`src/rtl/spike_group_encoder.sv`:
```
// rtl/spike_group_encoder.sv - queues active spike groups and emits one address-event per set spike bit
module spike_group_encoder #(
   parameter int P        = 2,
   parameter int N_GROUPS = 8,
   parameter int DEPTH    = 4,
   localparam int ADDR_W  = $clog2(P * N_GROUPS)
) (
   input  logic              clk,
   input  logic              rst,
   input  logic              in_valid,
   input  logic [P-1:0]      in_spikes,
   input  logic              in_active,
   input  logic              evt_ready,
   output logic              evt_valid,
   output logic [ADDR_W-1:0] evt_addr,
   output logic              evt_eof,
   output logic              evt_null,
   output logic              overflow,
   input  logic              clr_ovf,
   output logic              busy
);

   localparam int GW = (N_GROUPS > 1) ? $clog2(N_GROUPS) : 1;
   localparam int PW = (DEPTH > 1) ? $clog2(DEPTH) : 1;
   localparam int CW = PW + 1;
   localparam int BW = (P > 1) ? $clog2(P) : 1;

   typedef enum logic {IDLE, SCAN} state_t;

   // group position within the timestep
   logic [GW-1:0] gidx_q;
   logic          last_grp;

   // FIFO storage and bookkeeping
   logic [P-1:0]  mem_mask [DEPTH];
   logic [GW-1:0] mem_gidx [DEPTH];
   logic          mem_last [DEPTH];
   logic [PW-1:0] wr_ptr_q, rd_ptr_q;
   logic [CW-1:0] count_q, count_d;
   logic          want_push, fifo_full, push, push_rej, pop;
   logic          overflow_q;

   // scanner state and registered event outputs
   state_t            state_q;
   logic [P-1:0]      mask_q;
   logic [GW-1:0]     egidx_q;
   logic              elast_q;
   logic              evt_valid_q, evt_eof_q, evt_null_q;
   logic [ADDR_W-1:0] evt_addr_q;
   logic              hs, load;

   // next event derived from either the FIFO head or the remaining mask
   logic [P-1:0]      src_mask, rem_mask;
   logic [GW-1:0]     src_gidx;
   logic              src_last;
   logic [BW-1:0]     bit_idx;
   logic [ADDR_W-1:0] nxt_addr;
   logic              nxt_eof, nxt_null;

   assign last_grp  = (gidx_q == GW'(N_GROUPS - 1));
   assign want_push = in_valid & (in_active | last_grp);
   // no bypass: a pop in the same cycle does not make room for a push
   assign fifo_full = (count_q == CW'(DEPTH));
   assign push      = want_push & ~fifo_full;
   assign push_rej  = want_push & fifo_full;

   assign hs   = evt_valid_q & evt_ready;
   // pop when idle, or when the entry being scanned just gave its last bit away
   assign pop  = (count_q != '0) & ((state_q == IDLE) | (hs & (mask_q == '0)));
   assign load = pop | (mask_q != '0);

   assign src_mask = pop ? mem_mask[rd_ptr_q] : mask_q;
   assign src_gidx = pop ? mem_gidx[rd_ptr_q] : egidx_q;
   assign src_last = pop ? mem_last[rd_ptr_q] : elast_q;

   // pick the highest set bit (earliest serial arrival) and build its event
   always_comb begin
      bit_idx  = '0;
      rem_mask = src_mask;
      nxt_addr = '0;
      nxt_eof  = 1'b0;
      nxt_null = 1'b0;
      for (int i = 0; i < P; i++) begin
         if (src_mask[i]) bit_idx = BW'(i);
      end
      rem_mask[bit_idx] = 1'b0;
      if (src_mask == '0) begin
         nxt_null = 1'b1;
         nxt_eof  = 1'b1;
      end else begin
         nxt_addr = ADDR_W'(src_gidx) * ADDR_W'(P) + ADDR_W'(P - 1) - ADDR_W'(bit_idx);
         nxt_eof  = src_last & (rem_mask == '0);
      end
   end

   // occupancy after this cycle's push and pop
   always_comb begin
      count_d = count_q + CW'(push) - CW'(pop);
   end

   // FIFO payload write; contents need no reset since count gates reads
   always_ff @(posedge clk) begin
      if (push) begin
         mem_mask[wr_ptr_q] <= in_spikes;
         mem_gidx[wr_ptr_q] <= gidx_q;
         mem_last[wr_ptr_q] <= last_grp;
      end
   end

   // group counter, FIFO pointers and sticky overflow
   always_ff @(posedge clk) begin
      if (rst) begin
         gidx_q     <= '0;
         wr_ptr_q   <= '0;
         rd_ptr_q   <= '0;
         count_q    <= '0;
         overflow_q <= 1'b0;
      end else begin
         if (in_valid) gidx_q <= last_grp ? '0 : gidx_q + 1'b1;
         if (push) wr_ptr_q <= wr_ptr_q + 1'b1;
         if (pop) rd_ptr_q <= rd_ptr_q + 1'b1;
         count_q <= count_d;
         if (push_rej) overflow_q <= 1'b1;
         else if (clr_ovf) overflow_q <= 1'b0;
      end
   end

   // scanner FSM with registered event outputs
   always_ff @(posedge clk) begin
      if (rst) begin
         state_q     <= IDLE;
         mask_q      <= '0;
         egidx_q     <= '0;
         elast_q     <= 1'b0;
         evt_valid_q <= 1'b0;
         evt_addr_q  <= '0;
         evt_eof_q   <= 1'b0;
         evt_null_q  <= 1'b0;
      end else begin
         case (state_q)
            IDLE: begin
               if (pop) begin
                  mask_q      <= rem_mask;
                  egidx_q     <= src_gidx;
                  elast_q     <= src_last;
                  evt_valid_q <= 1'b1;
                  evt_addr_q  <= nxt_addr;
                  evt_eof_q   <= nxt_eof;
                  evt_null_q  <= nxt_null;
                  state_q     <= SCAN;
               end
            end
            SCAN: begin
               if (hs) begin
                  if (load) begin
                     mask_q      <= rem_mask;
                     egidx_q     <= src_gidx;
                     elast_q     <= src_last;
                     evt_addr_q  <= nxt_addr;
                     evt_eof_q   <= nxt_eof;
                     evt_null_q  <= nxt_null;
                  end else begin
                     evt_valid_q <= 1'b0;
                     evt_eof_q   <= 1'b0;
                     evt_null_q  <= 1'b0;
                     state_q     <= IDLE;
                  end
               end
            end
            default: state_q <= IDLE;
         endcase
      end
   end

   assign evt_valid = evt_valid_q;
   assign evt_addr  = evt_addr_q;
   assign evt_eof   = evt_eof_q;
   assign evt_null  = evt_null_q;
   assign overflow  = overflow_q;
   assign busy      = (count_q != '0) | evt_valid_q;

endmodule

```
`config.mk`:
```
export PLATFORM = asap7
export DESIGN_NAME = spike_group_encoder
export DESIGN_NICKNAME = d
export VERILOG_FILES = /design/src/rtl/spike_group_encoder.sv
export SDC_FILE = /design/constraint.sdc
export NUM_CORES = 1
export LEC_CHECK = 0
export BUFFER_PORTS_ARGS = -buffer_cell BUFx2_ASAP7_75t_R
export CAP_MARGIN = 20
export CORE_ASPECT_RATIO = 1.75
export CORE_MARGIN = 1
export CORE_UTILIZATION = 40
export CORNER = TC
export CTS_CLUSTER_DIAMETER = 5
export CTS_CLUSTER_SIZE = 30
export DETAILED_ROUTE_END_ITERATION = 6
export MAX_ROUTING_LAYER = M5
export RECOVER_POWER = 25
export SLEW_MARGIN = 0
export SYNTH_ARGS = -nofsm -noshare
export SYNTH_HDL_FRONTEND = slang
export SYNTH_SLANG_ARGS = --single-unit
```
`constraint.sdc`:
```
# times in ps, capacitances in fF
create_clock -name clk -period 440 [get_ports clk]
set_input_delay 0 -clock clk [delete_from_list [all_inputs] [get_ports clk]]
set_output_delay 0 -clock clk [all_outputs]
set_load 5 [all_outputs]
```
==> summary.md <==
| Metric | Value |
|---|---|
| Status | `finished, violations left` |
| Failing checks | `hold timing` |
| Most common library cells after synthesis | `50 x DFFHQNx1, 39 x INVx1, 35 x NAND2x1` |
| Area contributors post-synth | `DFFHQNx1 42%, NAND2x1 8.8%, OA21x2 6.2%, INVx1 4.9%, AND2x2 4.3%` |
| Maximum clock path buffer count | `2` |
| Worst-Margin Slew | `121 ps` |
| P_leak | `32.4 nW` |
| Antenna viol nets, final | `0` |
| Top cell type's share of synthesized area | `41.9%` |
| CP Data Arrival Time | `398 ps` |
| Worst-path maximum fanout | `10` |
| Number of global-route vias before repair | `2068` |
| Crit-path most repeated cell | `XNOR2x2` |
| Peak VDD IR | `2990 uV` |
| Clock latency on the worst-skew pair | `59 ps` |
| Setup Skew | `3.70 ps` |
| P&R area growth vs syn | `14.9%` |
| Total wire length | `610 um` |
| Core ar. | `85.3 um^2` |
| Setup TNS Final | `0 ps` |
| Clk slew on worst S/H paths | `28 ps` |
| CTS Sinks | `50` |
| # port buffers | `16` |
| Gpl congestion | `0.568` |
| Placed Area | `around 38 um^2` |
| HPWL after detailed placement | `462 um` |
| N_diodes | `0` |
| Fmax | `2870 MHz` |
| Total track usage | `8.06%` |
| Setup crit start kind | `flop` |
| CP max-delay cell | `DFFHQNx1` |
| Max-slew violation count | `0` |
| 1st-iter DRT viols | `51` |
| CP cell instances | `AND3x1 -> OR3x1 -> AND2x4 -> NOR2x1 -> FAx1 -> XNOR2x2 -> XNOR2x2 -> AND2x2` |
| Worst min-delay path class | `in2reg` |
| Initial Util | `roughly 41%` |
| CTS Buf Count | `5` |
| Register area share after synthesis | `41.9%` |
| Largest area contributor in the netlist | `DFFHQNx1` |
| Rel. slew slack | `62.2%` |
| Die area | `130 um^2` |
| Hold slack | `-0.329 ps` |
| Layout net count | `306` |
| Fin cells | `388` |
| Syn avg cell area | `0.130 um^2` |
| Final worst-path cycle share | `around four fifths` |
| CP bufs+invs | `0` |
| Largest net degree at the start of global routing | `19` |
| DP Cell Count | `364` |
| Post-synthesis register bit count | `50` |
| Warnings, synthesis | `1` |
| Vias | `about 2.2k` |
| Die Y | `14.3 um` |
| Mean routed wirelength per cell | `roughly 1.6 um` |
| Final setup vio count | `0` |
| Initial DRT Pass Iterations | `3` |
| Count of cell types in the netlist | `32` |
| R2r setup slk | `92 ps` |
| Worst Setup End Kind | `flop` |
| Cell area after layout | `approximately 40 um^2` |
| Mapped Area | `34.8 um^2` |
| CTS tree | `done` |
| Most frequent cell after synthesis | `DFFHQNx1` |
| Vias per cell | `5.66` |
| Setup Fix Bufs, Post-CTS | `0` |
| Post-route DRC violation count | `0` |
| Cell Rows | `45` |
| Data required, critical path | `490 ps` |
| Crit path kind | `reg2reg` |
| Tot Pwr | `around 0.67 mW` |
| Power per cell area | `16700 nW/um^2` |
| Share of cells above drive strength 1 | `a little over a third` |
| Ys async rst share | `0%` |
| Die X | `9.05 um` |
| Max Cap Viol | `0` |
| Max stage delay on crit path | `82 ps` |
| CTS root buffer | `BUFx4` |
| Final hold vios | `1` |
| Total gr overflow | `0` |
| Mapped Nets | `276` |
| Mapped Cells | `267` |
| Final min period | `348 ps` |
| RSZ-0062 raised after global routing | `no` |
| Prevailing post-synth register cell | `DFFHQNx1` |
| H-tree levels | `2` |
| Crit path max-delay family | `simple AND/OR/NAND/NOR gates` |
| First-pass GRT wire length | `990 um` |
| Ports | `17` |
## worst paths after layout
kind	start	end	depth (start not counted)
max	count_q[0]$_SDFF_PP0_	count_q[2]$_SDFF_PP0_	8
min	in_spikes[0]	mem_mask[0][0]$_DFFE_PP_	5
max reg2reg	count_q[0]$_SDFF_PP0_	count_q[2]$_SDFF_PP0_	8
min reg2reg	mem_mask[0][0]$_DFFE_PP_	mem_mask[0][0]$_DFFE_PP_	1
## cells in the final DEF, fill, tap and decap left out, types with 4 or more instances in the layout
cell type   n
AND3x1      8
OA21x2     21
NOR2x1     13
AO32x1      5
OR4x1       5
BUFx4       5
OA211x2    11
AOI21x1     4
INVx1      40
XNOR2x2     5
OR3x1       9
BUFx2      33
AO21x1     12
DFFHQNx1   50
NAND2x1    35
AND2x2     17
## metal layers
metal | vias up | routed length, um | global-route usage [%]
M7 | - | 0 | -
M6 | 0 | 0 | -
M5 | 0 | 15 | 1.93
M4 | 15 | 21 | 1.61
M3 | 55 | 358 | 14.6
M2 | 1186 | 214 | 11.4
M1 | 942 | - | -
## registers in the layout, indices dropped and copies added (netlist names), named ones only
| signal | flops |
|---|---|
| wr_ptr_q | 2 |
| state_q | 1 |
| evt_addr | 4 |
| evt_valid | 1 |
| count_q | 3 |
| gidx_q | 3 |
| mask_q | 1 |
| elast_q | 1 |
| evt_eof | 1 |
| rd_ptr_q | 2 |
| mem_last | 4 |
| egidx_q | 3 |
| mem_mask | 8 |
| evt_null | 1 |
| overflow | 1 |
| mem_gidx | 12 |
## final cells by class
| class | instances | area (um^2) |
|---|---|---|
| Clock buffer | 8 | 1.27 |
| Fill cell | 475 | 45.3 |
| Inverter | 40 | 1.75 |
| Multi-Input combinational cell | 166 | 17.2 |
| Sequential cell | 50 | 14.6 |
| Tap cell | 90 | 2.62 |
| Timing Repair Buffer | 34 | 2.49 |
## per-stage QoR
stage	setup WS (ps)	util [%]
after floorplan	84.0	-
after global placement	93.5	44.0
after detailed placement	88.9	44.0
after CTS	92.0	46.9
after global routing	81.9	46.9
final	92.1	46.9
## tightest hold or removal path: stages
cell and delay [ps]:
BUFx2 15, BUFx2 17, BUFx2 21, NAND2x1 14, OAI21x1 8
## where the power goes
| group | internal, mW | total (mW) | switching [mW] | leakage [nW] |
|---|---|---|---|---|
| logic | 0.155 | 0.302 | 0.147 | 19.3 |
| registers | 0.224 | 0.265 | 0.0418 | 11.3 |
| clock network | 0.0569 | 0.101 | 0.0438 | 1.76 |
| total | 0.436 | 0.669 | 0.233 | 32.4 |
## cell families after synthesis
family | share of synthesized area (%)
buffers and inverters | 8.47
AND/OR/NAND/NOR | 24.4
flip-flops | 41.9
adder cells (fa/ha/maj) | 0.587
XOR/XNOR | 2.77
AO/OA/AOI/OAI | 21.9
## repair_timing
item,4_1_cts,5_1_grt
hold endpoints to repair,22,0
hold buffers,16,0
gates resized for setup,0,0
No activity file was read; power rests on OpenSTA's default activity.
